## src/rtl/sync_fifo_param.sv

```systemverilog
// Single-clock FIFO with configurable width/depth, live occupancy count,
// programmable almost_full/almost_empty thresholds and optional first-word-fall-through output.
module sync_fifo_param #(
   parameter int WIDTH     = 8,
   parameter int DEPTH     = 16,
   parameter int AF_THRESH = DEPTH - 2,
   parameter int AE_THRESH = 2,
   parameter int FWFT      = 0
) (
   input  logic                         clk,
   input  logic                         res,
   input  logic                         wr_en,
   input  logic [WIDTH-1:0]             wdata,
   input  logic                         rd_en,
   output logic [WIDTH-1:0]             rdata,
   output logic                         rdata_valid,
   output logic                         full,
   output logic                         empty,
   output logic                         almost_full,
   output logic                         almost_empty,
   output logic                         overflow,
   output logic                         underflow,
   output logic [$clog2(DEPTH+1)-1:0]   count
);

   localparam int CW = $clog2(DEPTH + 1);
   localparam int PW = $clog2(DEPTH);

   if (DEPTH < 2) begin : g_bad_depth
      $error("sync_fifo_param: DEPTH must be >= 2");
   end
   if (AF_THRESH < 1 || AF_THRESH > DEPTH) begin : g_bad_af
      $error("sync_fifo_param: AF_THRESH must be in 1..DEPTH");
   end
   if (AE_THRESH < 0 || AE_THRESH > DEPTH - 1) begin : g_bad_ae
      $error("sync_fifo_param: AE_THRESH must be in 0..DEPTH-1");
   end
   if (AE_THRESH >= AF_THRESH) begin : g_bad_order
      $error("sync_fifo_param: AE_THRESH must be below AF_THRESH");
   end

   logic [WIDTH-1:0] mem [DEPTH];
   logic [PW-1:0]    wr_ptr_q, wr_ptr_d;
   logic [PW-1:0]    rd_ptr_q, rd_ptr_d;
   logic [CW-1:0]    count_q, count_d;
   logic             overflow_q, underflow_q;
   logic             rd_accept, wr_accept;

   // Handshake: a read is taken whenever rd_en is high and the FIFO holds data; a write is
   // taken when there is room, or when full but a read frees a slot on the same edge.
   assign empty        = (count_q == '0);
   assign full         = (count_q == CW'(DEPTH));
   assign almost_full  = (count_q >= CW'(AF_THRESH));
   assign almost_empty = (count_q <= CW'(AE_THRESH));
   assign rd_accept    = rd_en && !empty;
   assign wr_accept    = wr_en && (!full || rd_accept);
   assign count        = count_q;
   assign overflow     = overflow_q;
   assign underflow    = underflow_q;

   always_comb begin
      wr_ptr_d = wr_ptr_q;
      rd_ptr_d = rd_ptr_q;
      count_d  = count_q;
      if (wr_accept) begin
         wr_ptr_d = (wr_ptr_q == PW'(DEPTH - 1)) ? '0 : wr_ptr_q + PW'(1);
      end
      if (rd_accept) begin
         rd_ptr_d = (rd_ptr_q == PW'(DEPTH - 1)) ? '0 : rd_ptr_q + PW'(1);
      end
      case ({wr_accept, rd_accept})
         2'b10:   count_d = count_q + CW'(1);
         2'b01:   count_d = count_q - CW'(1);
         default: count_d = count_q;
      endcase
   end

   always_ff @(posedge clk or posedge res) begin
      if (res) begin
         wr_ptr_q    <= '0;
         rd_ptr_q    <= '0;
         count_q     <= '0;
         overflow_q  <= 1'b0;
         underflow_q <= 1'b0;
      end else begin
         wr_ptr_q    <= wr_ptr_d;
         rd_ptr_q    <= rd_ptr_d;
         count_q     <= count_d;
         overflow_q  <= wr_en && !wr_accept;
         underflow_q <= rd_en && !rd_accept;
      end
   end

   // Storage is deliberately left out of reset.
   always_ff @(posedge clk) begin
      if (wr_accept) begin
         mem[wr_ptr_q] <= wdata;
      end
   end

   if (FWFT != 0) begin : g_fwft
      assign rdata       = empty ? '0 : mem[rd_ptr_q];
      assign rdata_valid = !empty;
   end else begin : g_std
      logic [WIDTH-1:0] rdata_q;
      logic             rdata_valid_q;

      always_ff @(posedge clk or posedge res) begin
         if (res) begin
            rdata_q       <= '0;
            rdata_valid_q <= 1'b0;
         end else begin
            rdata_valid_q <= rd_accept;
            if (rd_accept) begin
               rdata_q <= mem[rd_ptr_q];
            end
         end
      end

      assign rdata       = rdata_q;
      assign rdata_valid = rdata_valid_q;
   end

endmodule

```

## config.mk

```make
export PLATFORM = asap7
export DESIGN_NAME = sync_fifo_param
export DESIGN_NICKNAME = d
export VERILOG_FILES = /design/src/rtl/sync_fifo_param.sv
export SDC_FILE = /design/constraint.sdc
export NUM_CORES = 1
export LEC_CHECK = 0
export BUFFER_PORTS_ARGS = -buffer_cell BUFx2_ASAP7_75t_R
export CAP_MARGIN = 20
export CORE_MARGIN = 3
export CORE_UTILIZATION = 30
export CORNER = TC
export CTS_BUF_LIST = BUFx8_ASAP7_75t_R
export CTS_CLUSTER_DIAMETER = 25
export CTS_CLUSTER_SIZE = 28
export DETAILED_ROUTE_END_ITERATION = 8
export MAX_ROUTING_LAYER = M5
export PLACE_DENSITY_LB_ADDON = 0.12
export SLEW_MARGIN = 40
export SYNTH_ARGS = -nofsm -noshare
export SYNTH_HDL_FRONTEND = slang
export SYNTH_SLANG_ARGS = --single-unit
```

## constraint.sdc

```tcl
# times in ps, capacitances in fF
create_clock -name clk -period 679 [get_ports clk]
set_input_delay 67.9 -clock clk [delete_from_list [all_inputs] [get_ports clk]]
set_output_delay 67.9 -clock clk [all_outputs]
set_load 0.5 [all_outputs]
```

* After elaboration in Yosys (flattened, before gate mapping)
Memory sizes are Yosys's and may differ from the RTL's. A register that Yosys moved wholly into a read port is not among the register bits.
Cells that the tools add are included.
** Cells by class
- Equality and inequality tests :: 5
- Add/subtract/negate cells :: 4
- Reductions and logical operators :: 11
- $lt $le $gt $ge :: 2
- Muxes and demuxes :: 5
** Operators by type and width (count)
- $pmux W5 S2 :: 1
- $add A4 B1 Y4 const B :: 2
- $eq A4 B4 Y1 const B :: 2
- $mux W4 :: 2
- $add A5 B1 Y5 const B :: 1
- $eq A5 B5 Y1 const B :: 1
- $ge A5 B4 Y1 const B :: 1
- $le A5 B2 Y1 const B :: 1
- $logic_not A5 Y1 :: 1
- $sub A5 B1 Y5 const B :: 1
- $logic_and A1 B1 Y1 :: 4
- $logic_not A1 Y1 :: 4
- $eq A2 B1 Y1 const B :: 1
- $eq A2 B2 Y1 const B :: 1
- $mux W1 :: 2
- $reduce_bool A2 Y1 :: 1
- $logic_or A1 B1 Y1 :: 1
** Storage, ports and cells
- Flip-flop bits (word level) :: 16
- Output and inout bits :: 20
- Bits in writable memories :: 128
- Memories :: 1
- Word-level logic and storage cells :: 34
** Memory list
- mem :: depth 16, width 8, read ports 1, clocked after memory_dff 1, wr ports 1, line 42 : logic [WIDTH-1:0] mem [DEPTH];

* Depth between registers and ports, before layout
Gate-level depths: netlist of the first run.
- Depth after elaboration :: 7
- Mapped depth :: 10
- Depth with buffers taken out :: 10

* Worst setup path after synthesis of the first run
No wires, ideal clock.
- Kind :: reg2reg
- Start :: reg count_q[2], in the netlist count[2]
- End :: reg count_q[3], in the netlist count[3]
- Library setup time :: 18.9 ps
- Path slack :: 315.1 ps
- Stages on the path, launching flop included :: 11
- Path buffers :: 0
- Data arrival time :: 345.0 ps
- Cell sequence :: DFFASRHQNx1 -> AND5x2 -> OR3x1 -> INVx1 -> FAx1 -> INVx1 -> FAx1 -> INVx1 -> OAI21x1 -> OA22x2 -> XNOR2x2
** On the way
- Word-level cells in the longest chain between the ends :: 7
** Ends and longest elaborated chain
- start: declaration :: line 45 : logic [CW-1:0] count_q, count_d;
- start signal: assignment :: line 88 : count_q <= count_d;
- $logic_not A5 Y1 * :: line 51 : assign empty = (count_q == '0);
- via empty :: line 18 : output logic empty,
- $logic_not A1 Y1 * :: line 55 : assign rd_accept = rd_en && !empty;
- $logic_and A1 B1 Y1 * :: line 55
- $logic_or A1 B1 Y1 :: line 56 : assign wr_accept = wr_en && (!full || rd_accept);
- $logic_and A1 B1 Y1 :: line 56
- $eq A2 B1 Y1 / $eq A2 B2 Y1 (equally long branches) :: line 71 : case ({wr_accept, rd_accept})
- $pmux W5 S2 / $reduce_bool A2 Y1 (equally long branches)
The timed path passes the listed nets; every way through them passes the cells marked *.
A chain may end at the register's enable or synchronous reset.

* Final worst setup path of the first run
- Start :: reg count_q[2], in the netlist count[2]
- End :: reg count_q[3], in the netlist count[3]
** On the way
- Word-level cells in the longest chain between the ends :: 7
** Ends and longest elaborated chain (line)
- $logic_not A5 Y1 :: 51
- $logic_not A1 Y1 :: 55
- $logic_and A1 B1 Y1 :: 55
- $logic_or A1 B1 Y1 :: 56
- $logic_and A1 B1 Y1 :: 56
- $eq A2 B1 Y1 / $eq A2 B2 Y1 (equally long branches) :: 71
- $pmux W5 S2 / $reduce_bool A2 Y1 (equally long branches)
Several ways; a longest one is shown, not always the timed one.

==> results_dict.tcl, run 1 <==
set metrics [dict create \
    synth.avg_cell_area_um2 0.135 \
    gr-max-usage-layer "M2" \
    io_pins 32 \
    die_area_um2 619 \
    ys_types 31 \
    cp.arrival_ps 445 \
    crit_path_end_kind "flop" \
    ctsHtreeMaxLevel 4 \
    synthFlopType "DFFHQNx1" \
    dpl_worst_slack_ps 291 \
    cts_tree "done" \
    synthesis.area_um2 107 \
    cp-start-kind "flop" \
    gp_congestion 0.594 \
    clock_path_buffers 2 \
    drive_gt1_share_pct 25.1 \
    wl_m4_um 159 \
    hpwl_um 1780 \
    synth_xor_area_share_pct 1.35 \
    clock_latency_ps 65 \
    synth-simple-area-share_pct 14.4 \
    cts_inserted_buffers 17 \
    fin_setup_tns_ps 0 \
    setup_ws_ps 285 \
    p_per_area_nw_per_um2 12800 \
    synth_comb_area_leader "compound AO/OA/AOI/OAI gates" \
    leakagePower_nw 86.2 \
    finalCritPeriodShare_pct 58.1 \
    grt_pass1_vias 6577 \
    hold_ws_ps 28.2 \
    rsz0062_at_grt "false" \
    vias_per_cell 7.33 \
    clkSlewWorstSetupHoldPaths_ps 18 \
    die-height_um 24.9 \
    detail_route.first_pass.iterations 4 \
    ys_seq_area_share_pct 43.4 \
    n_antenna_cell 0 \
    avgRoutedWirePerCell_um 2.79 \
    fin_skew_ps 4.91 \
    core_area_um2 351 \
    drtIter0Drc 98 \
    layout_min_cycle_time_ps 394 \
    status "finished, final reports clean" \
    die_width_um 24.9 \
    timing.fmax_ghz 2.54 \
    drc_errors 0 \
    path_class "flop to flop" \
    ir_drop_mv 2.61 \
    grt.m3_usage_pct 10.6 \
    cts_setup_buffers 0 \
    use_m4_pct 1.45 \
    yosysTopAreaCell "DFFHQNx1" \
    cts-hold-fix-buffers 0 \
    cts.sinks 152 \
    critPathRequiredTime_ps 729 \
    num_vias 7128 \
    ant_nets 0 \
    synth_top_cell_area_share_pct 34.9 \
    min_path_type "primary input to async pin" \
    grt_usage_pct 6.91 \
    ys_seq_elements 152 \
    nNetsFinal 835 \
    synth.top_cells.by_area "DFFHQNx1 35%, AO21x1 14%, DFFASRHQNx1 8.5%" \
    setup_violations 0 \
    routed_wl_um 2710 \
    initial_core_util_pct 30.5 \
    cts-resized-gates 0 \
    slew_violations 0 \
    yosys.area_share.adder_pct 0.382 \
    std_cell_rows 69 \
    grt_max_degree 67 \
    area_delta_synth_final_pct 8.41 \
    synth_compound_area_share_pct 32.5 \
    worst_pin_slew_ps 179 \
    cap_viol_max_count 0 \
    hold_viol 0 \
    ys_warn_count 1 \
    port_buffers 31 \
    grt_pass1_wl_um 4030 \
    grt_use_m2_pct 12.5 \
    slew_headroom_pct 44.0 \
    wl_m3_um 1320 \
    synth-async-reset-ratio_pct 15.8 \
    crit_fanout 8 \
    grt_overflow 0 \
    clockRootBuffer "BUFx8" \
    wl_m2_um 1190 \
    syn_inst 791 \
]
per-stage QoR:
step                total power, mW  cells  util [%]  cell area, um^2
floorplan                      1.18    814         -              108
global placement               1.27    931      31.4              110
detailed placement             1.29    936      31.6              111
CTS                            1.48    968      32.8              115
global route                   1.54    972      33.0              116
finish                         1.48    972      33.0              116
final cells by class:
class | instances | area (um^2)
clock buffer | 18 | 3.15
clock inverter | 14 | 1.02
fill | 1662 | 235
inverter | 80 | 3.57
multi-input combinational | 497 | 52.0
sequential | 152 | 46.4
tap | 138 | 4.02
tie | 24 | 1.05
timing repair buffer | 49 | 4.68
worst paths after layout:
check                      cells past startpoint         to       from  slack [ps]
max                                           10   count[3]   count[2]         285
min                                            2  underflow        res          28
max reg2reg                                   10   count[3]   count[2]         285
min reg2reg                                    2  mem[0][5]  mem[0][5]          66
max in group asynchronous                      2   rdata[6]        res         619
min in group clk                               2  underflow      rd_en          31
routing by layer:
metal / share of wire [%] / up-vias
M5: 1.5 / 0
M1: - / 2752
M6: 0 / 0
M7: 0 / -
M4: 5.9 / 42
M3: 49 / 288
M2: 44 / 4046
synthesized netlist by cell type (all sizes together) (6+ instances only):
library cell,count
BUF,61
AO222,8
AOI221,28
AOI21,68
INV,80
AO21,174
DFFASRHQN,24
XNOR2,9
OA211,6
OR2,6
AND2,75
DFFHQN,128
AOI211,6
OA21,19
AND3,57
NAND2,24
report_power, final:
group          total [mW]  switching, mW  internal [mW]
combinational       0.680          0.350          0.330
sequential          0.601         0.0969          0.504
clock               0.201          0.104         0.0973
sequential cells by signal, indices dropped and copies added (netlist names):
name         flops
mem            128
underflow        1
rdata_valid      1
rdata            8
rd_ptr_q         4
overflow         1
count            5
wr_ptr_q         4
worst max-delay path: stages, from the launching register on:
cell and delay, ps:
DFFASRHQNx1 85, AND5x2 49, OR3x1 47, INVx1 32, FAx1 34, INVx1 22, FAx1 21, INVx1 20
OAI21x1 13, OA22x2 27, XNOR2x2 28
cells in the final DEF (no fill, tap or decap), types with 3 or more instances in the layout:
cell         instances
TIEHIx1             24
INVx1               79
NAND2x1             24
OA211x2              6
BUFx2               31
AO21x1             174
AO222x2              8
BUFx8               18
OR2x2                6
OR3x1                3
AOI221x1            28
OA21x2              19
NOR2x1               3
AOI21x1             68
DFFHQNx1           128
INVx3                8
DFFASRHQNx1         24
XNOR2x2              9
INVx2                3
BUFx6f               7
AOI211x1             6
BUFx3                8
AND3x1              57
AND2x2              75
logic make-up (layout without fill, tap and decap cells):
logic type               count (synthesis)  in the layout
AO/OA/AOI/OAI                          314            314
XOR/XNOR                                 9              9
buffers and inverters                  141            161
AND/OR/NAND/NOR                        172            172
other                                    1             24
flip-flops                             152            152
adder cells (fa/ha/maj)                  2              2
Power figures use the tool's default switching activity.
==> run 2, diff against run 1 <==
--- a/config.mk
+++ b/config.mk
@@ -5,6 +5,7 @@
 export SDC_FILE = /design/constraint.sdc
 export NUM_CORES = 1
 export LEC_CHECK = 0
+export ABC_AREA = 1
 export BUFFER_PORTS_ARGS = -buffer_cell BUFx2_ASAP7_75t_R
 export CAP_MARGIN = 20
 export CORE_MARGIN = 3
==> constraint.sdc (replaced) <==
# times in ps, capacitances in fF
create_clock -name clk -period 345 [get_ports clk]
set_input_delay 34.5 -clock clk [delete_from_list [all_inputs] [get_ports clk]]
set_output_delay 34.5 -clock clk [all_outputs]
set_load 0.5 [all_outputs]
==> run 2 against run 1 <==
Compared with the run above:
- final area increased by 12%
- sequential power increased by 81%
- hold slack got worse by 21 ps
- clock skew decreased by 0.49 ps
- first-iteration DRC count decreased by 10%
- setup slack got worse by 270 ps
- non-clock buffer count increased by 21
==> results_dict.tcl, run 2 <==
set metrics [dict create \
    vias_per_cell 6.18 \
    drive_gt1_share_pct 16.4 \
    largest_reg_flops 128 \
    layout_min_cycle_time_ps 326 \
    cap_viol_max_count 0 \
    cts_tree "done" \
    ctsHtreeMaxLevel 4 \
    slew_violations 0 \
    cp-start-kind "flop" \
    synth.avg_cell_area_um2 0.128 \
    clockRootBuffer "BUFx8" \
    cp.depth 12 \
    avgRoutedWirePerCell_um 2.23 \
    wl_m4_um 93 \
    io_pins 32 \
    ir_drop_mv 4.82 \
    timing.fmax_ghz 3.07 \
    hpwl_um 1830 \
    gp_congestion 0.571 \
    cts_inserted_buffers 17 \
    synth_common_cells "179 x OAI21x1, 169 x NAND2x1, 162 x INVx1, 128 x DFFHQNx1, 51 x NOR2x1" \
    synth_top_cell_area_share_pct 31.2 \
    path_class "flop to flop" \
    clock_latency_ps 66 \
    synth-async-reset-ratio_pct 15.8 \
    routed_wl_um 2560 \
    clkSlewWorstSetupHoldPaths_ps 16 \
    most-common-layout-cells "179 x OAI21x1, 168 x NAND2x1, 162 x INVx1, 128 x DFFHQNx1, 50 x NOR2x1" \
    ant_nets 0 \
    grt_usage_pct 6.13 \
    die-height_um 26.0 \
    synthesis.area_um2 120 \
    path_cells "NAND2x1, INVx1, AOI21x1, NAND2x2, INVx2, FAx1, INVx1, FAx1, NAND2x1, INVx1, OAI21x1, NAND2x1" \
    wl_m2_um 1200 \
    clock_path_buffers 2 \
    crit_end "count[3]" \
    cp.arrival_ps 372 \
    grt_max_degree 45 \
    setup_violations 0 \
    grt_overflow 0 \
    r2r_start "count[1]" \
    worst_pin_slew_ps 132 \
    yosysMostFrequentCell "OAI21x1" \
    layoutNonFillerInstCount 1150 \
    synth.top_cells.by_area "DFFHQNx1 31%, OAI21x1 17%, NAND2x1 12%" \
    detail_route.first_pass.iterations 4 \
    final_common_cell "OAI21x1" \
    n_antenna_cell 0 \
    drtIter0Drc 88 \
    rsz0062_at_grt "false" \
    crit_path_end_kind "flop" \
    r2r_setup_slack_ps 19 \
    ys_seq_elements 152 \
    critPathRequiredTime_ps 391 \
    hp-start "rd_en" \
    ys_types 28 \
    wl_m3_um 1230 \
    r2r_end "count[3]" \
    hold_ws_ps 7.03 \
    top_register "mem" \
    hold_viol 0 \
    finalCritPeriodShare_pct 94.5 \
    totalPowerFinal_mw 3.05 \
    drc_errors 0 \
    slowest_stage "DFFASRHQNx1" \
    cp-startpoint "count[1]" \
    p_per_area_nw_per_um2 23500 \
    ys_seq_area_share_pct 38.8 \
    slew_headroom_pct 58.9 \
    synthFlopType "DFFHQNx1" \
    grt_pass1_vias 6433 \
    cts.sinks 152 \
    slowest_delay_ps 66 \
    fin_skew_ps 4.42 \
    core_area_um2 393 \
    fin_setup_tns_ps 0 \
    leakagePower_nw 94.1 \
    nNetsFinal 1007 \
    crit_fanout 4 \
    min_path_type "primary input to flop" \
    ys_warn_count 1 \
    num_vias 7112 \
    cpLargestDelayFamily "buffers and inverters" \
    port_buffers 31 \
    placed_cells 1115 \
    syn_inst 933 \
    status "finished, final reports clean" \
    r2r_cells 12 \
    die_width_um 26.0 \
    std_cell_rows 73 \
    crit_buf_inv 4 \
    grt_pass1_wl_um 3910 \
    area_delta_synth_final_pct 8.49 \
    yosysTopAreaCell "DFFHQNx1" \
    fillCellCount 1885 \
    die_area_um2 674 \
    initial_core_util_pct 30.5 \
]
-- run 2: through the flow --
step           instance area, um^2  setup WS, ps  util (%)
5_1_grt                        130          3.35      33.0
6_report                       130          19.0      33.0
4_1_cts                        130          6.46      33.0
3_3_place_gp                   125          11.8      31.9
3_5_place_dp                   125          9.29      31.9
2_1_floorplan                  121         -28.8         -
-- run 2: how the worst min path moves through the flow --
stage | to | slack [ps] | depth (start not counted)
CTS | underflow | 2 | 3
detailed placement | underflow | 59 | 2
global route | underflow | 3 | 3
floorplan | underflow | 37 | 1
finish | underflow | 7 | 3
global placement | underflow | 60 | 2
-- run 2: cell type report --
| class | count | area (um^2) | share of cell area, % |
|---|---|---|---|
| Clock buffer | 19 | 3.32 | 2.56 |
| Tap cell | 146 | 4.26 | 3.28 |
| Timing Repair Buffer | 70 | 5.86 | 4.52 |
| Sequential cell | 152 | 46.4 | 35.8 |
| Clock inverter | 11 | 0.744 | 0.573 |
| Multi-Input combinational cell | 565 | 60.9 | 47.0 |
| Inverter | 163 | 7.19 | 5.54 |
| Tie cell | 24 | 1.05 | 0.809 |
-- run 2: worst min-delay path, delay by kind of cell --
family | cells | cell delay (ps)
buffers and inverters | 2 | 35
AND/OR/NAND/NOR | 1 | 16
-- run 2: logic make-up (layout without fill, tap and decap cells) --
logic type / Yosys count / after routing / synth area share, %
compound gates: 288 / 288 / 26.9
simple gates: 268 / 268 / 22.6
buf+inv: 215 / 263 / 10.3
flops: 152 / 152 / 38.8
xor+xnor: 7 / 7 / 0.951
fa+ha+maj: 2 / 2 / 0.341
other cells: 1 / 24 / 0.0366
-- run 2: report_power, final --
part	total [mW]	internal (mW)	leakage (nW)	switching (mW)
Sequential	1.09	0.983	33.5	0.109
Combinational	1.57	0.587	55.3	0.980
Clock	0.394	0.197	5.28	0.197
Total	3.05	1.77	94.1	1.29
-- run 2: repair_timing --
| action | CTS | global route |
|---|---|---|
| setup buffers | 0 | 2 |
| endpoints found under the setup margin | 0 | 2 |
| hold endpoints to repair | 16 | 0 |
| hold buffers | 3 | 0 |
| gates resized for setup | 0 | 0 |
-- run 2: per-layer routing --
layer	share of wire, %	vias to the layer above	global-route usage [%]
M1	-	2993	-
M2	47	3946	11.3
M3	48	137	9.11
M4	3.6	36	1.35
M5	1.5	0	1.03
M6	0	0	-
M7	0	-	-
==> run 3, diff against run 2 <==
--- a/config.mk
+++ b/config.mk
@@ -8,6 +8,8 @@
 export ABC_AREA = 1
 export BUFFER_PORTS_ARGS = -buffer_cell BUFx2_ASAP7_75t_R
 export CAP_MARGIN = 20
+export CELL_PAD_IN_SITES_DETAIL_PLACEMENT = 1
+export CELL_PAD_IN_SITES_GLOBAL_PLACEMENT = 1
 export CORE_MARGIN = 3
 export CORE_UTILIZATION = 30
 export CORNER = TC
==> run 3 against run 2 <==
Compared with the run above:
- clock skew grew 1.0 ps
- largest power group unchanged
- fmax is 0.15% higher
- critical path depth unchanged
- sequential cell count did not move
- register-to-register slack barely moved
- total power rose by 0.98%
- final cell count up 0.35%
- critical path type unchanged
- combinational power barely moved
- count of clock-buffer cells in the layout did not move
==> results_dict.tcl, run 3 (synthesis results as in run 2) <==
set metrics [dict create \
    status "finished, final reports clean" \
    cts_inserted_buffers 17 \
    cap_viol_max_count 0 \
    grt_usage_pct 6.72 \
    clkSlewWorstSetupHoldPaths_ps 18 \
    cts-resized-gates 0 \
    hpwl_um 1970 \
    min_path_type "primary input to async pin" \
    placed_cells 1115 \
    most-common-layout-cells "179 x OAI21x1, 168 x NAND2x1, 160 x INVx1, 128 x DFFHQNx1, 50 x NOR2x1" \
    layout_min_cycle_time_ps 326 \
    cts_tree "done" \
    crit_path_end_kind "flop" \
    path_cells "NAND2x1, INVx1, AOI21x1, NAND2x2, INVx2, FAx1, INVx1, FAx1, BUFx3, AOI21x1, OAI21x1, NAND2x1" \
    drtIter0Drc 130 \
    setup_violations 0 \
    leakagePower_nw 94.6 \
    largest_reg_flops 128 \
    clock_path_buffers 2 \
    fin_skew_ps 5.44 \
    slew_violations 0 \
    ir_drop_mv 4.61 \
    gp_congestion 0.563 \
    p_per_area_nw_per_um2 23700 \
    setup_ws_ps 19.5 \
    routed_wl_um 2770 \
    grt_pass1_wl_um 4190 \
    final_common_cell "OAI21x1" \
    avgRoutedWirePerCell_um 2.40 \
    clockRootBuffer "BUFx8" \
    rsz0062_at_grt "false" \
    std_cell_rows 73 \
    crit_fanout 4 \
    num_vias 7309 \
    ant_nets 0 \
    die_area_um2 674 \
    path_class "flop to flop" \
    hold_viol 0 \
    critPathRequiredTime_ps 398 \
    n_antenna_cell 0 \
    core_area_um2 393 \
    cp.arrival_ps 378 \
    grt_overflow 0 \
    die_width_um 26.0 \
    grt_max_degree 47 \
    drive_gt1_share_pct 17.0 \
    slew_headroom_pct 49.0 \
    top_register "mem" \
    ctsHtreeMaxLevel 4 \
    io_pins 32 \
    area_delta_synth_final_pct 8.81 \
    drc_errors 0 \
    port_buffers 31 \
    r2r_setup_slack_ps 19 \
    cp-start-kind "flop" \
    r2r_cells 12 \
    die-height_um 26.0 \
    nNetsFinal 1009 \
    initial_core_util_pct 30.5 \
    finalCritPeriodShare_pct 94.4 \
    grt_pass1_vias 7008 \
    slowest_delay_ps 69 \
    dpl_worst_slack_ps 8.81 \
    clock_latency_ps 68 \
    detail_route.first_pass.iterations 3 \
    layoutNonFillerInstCount 1154 \
    vias_per_cell 6.33 \
    cts.sinks 152 \
    timing.fmax_ghz 3.07 \
    worst_pin_slew_ps 163 \
    slowest_stage "DFFASRHQNx1" \
]
## run 3: cell count changes in the layout (fill, tap and decap cells not counted), sizes merged
cell / previous run / this run
BUF: 89 / 91
INV: 174 / 176
## run 3: area by class of cell
type                            count  area [um^2]
Fill cell                        2260          263
Multi-Input combinational cell    565         60.9
Sequential cell                   152         46.4
Inverter                          163         7.19
Timing Repair Buffer               72         6.01
Tap cell                          146         4.26
Clock buffer                       19         3.32
Tie cell                           24         1.05
Clock inverter                     13        0.977
## run 3: through the flow
step                      util [%]  setup TNS (ps)  cell area (um^2)  total power [mW]  hold WS, ps
after CTS                     33.1               0               130              3.12        0.397
after global routing          33.1               0               130              3.24         2.41
final                         33.1               0               130              3.08         3.76
after global placement        31.9               0               125              2.71         60.5
after detailed placement      31.9               0               125              2.71         59.7
after floorplan                  -           -52.8               121              2.48         36.8
## run 3: layer usage
| metal | track usage (%) | share of wire, % | wire (um) | vias to the layer above |
|---|---|---|---|---|
| M1 | - | - | - | 2999 |
| M2 | 11.7 | 45 | 1250 | 4146 |
| M3 | 10.2 | 49 | 1350 | 119 |
| M4 | 1.92 | 3.8 | 105 | 45 |
| M5 | 1.30 | 2.1 | 58 | 0 |
| M6 | - | 0 | 0 | 0 |
| M7 | - | 0 | 0 | - |
## run 3: critical path, delay by kind of cell, from the launching register on
family	cells	cell delay, ps
and+or+nand+nor	3	48
adders and majority gates	2	52
buffers and inverters	4	89
DFF	1	69
AOI/OAI and AO/OA	3	50
## run 3: repair_timing
item,CTS,global route
hold buffers,3,2
endpoints found under the setup margin,0,1
setup buffers,0,2
hold endpoints to repair,26,2
## run 3: final timing paths
check | start | endpoint
setup / recovery | count[1] | count[3]
hold / removal | res | underflow
setup reg to reg | count[1] | count[3]
hold reg to reg | mem[4][5] | mem[4][5]
max in group asynchronous | res | rdata[5]
min in group clk | wdata[5] | mem[14][5]
## run 3: power breakdown
group          internal (mW)  switching, mW
logic                  0.587          0.983
clock network          0.200          0.210
registers              0.983          0.120
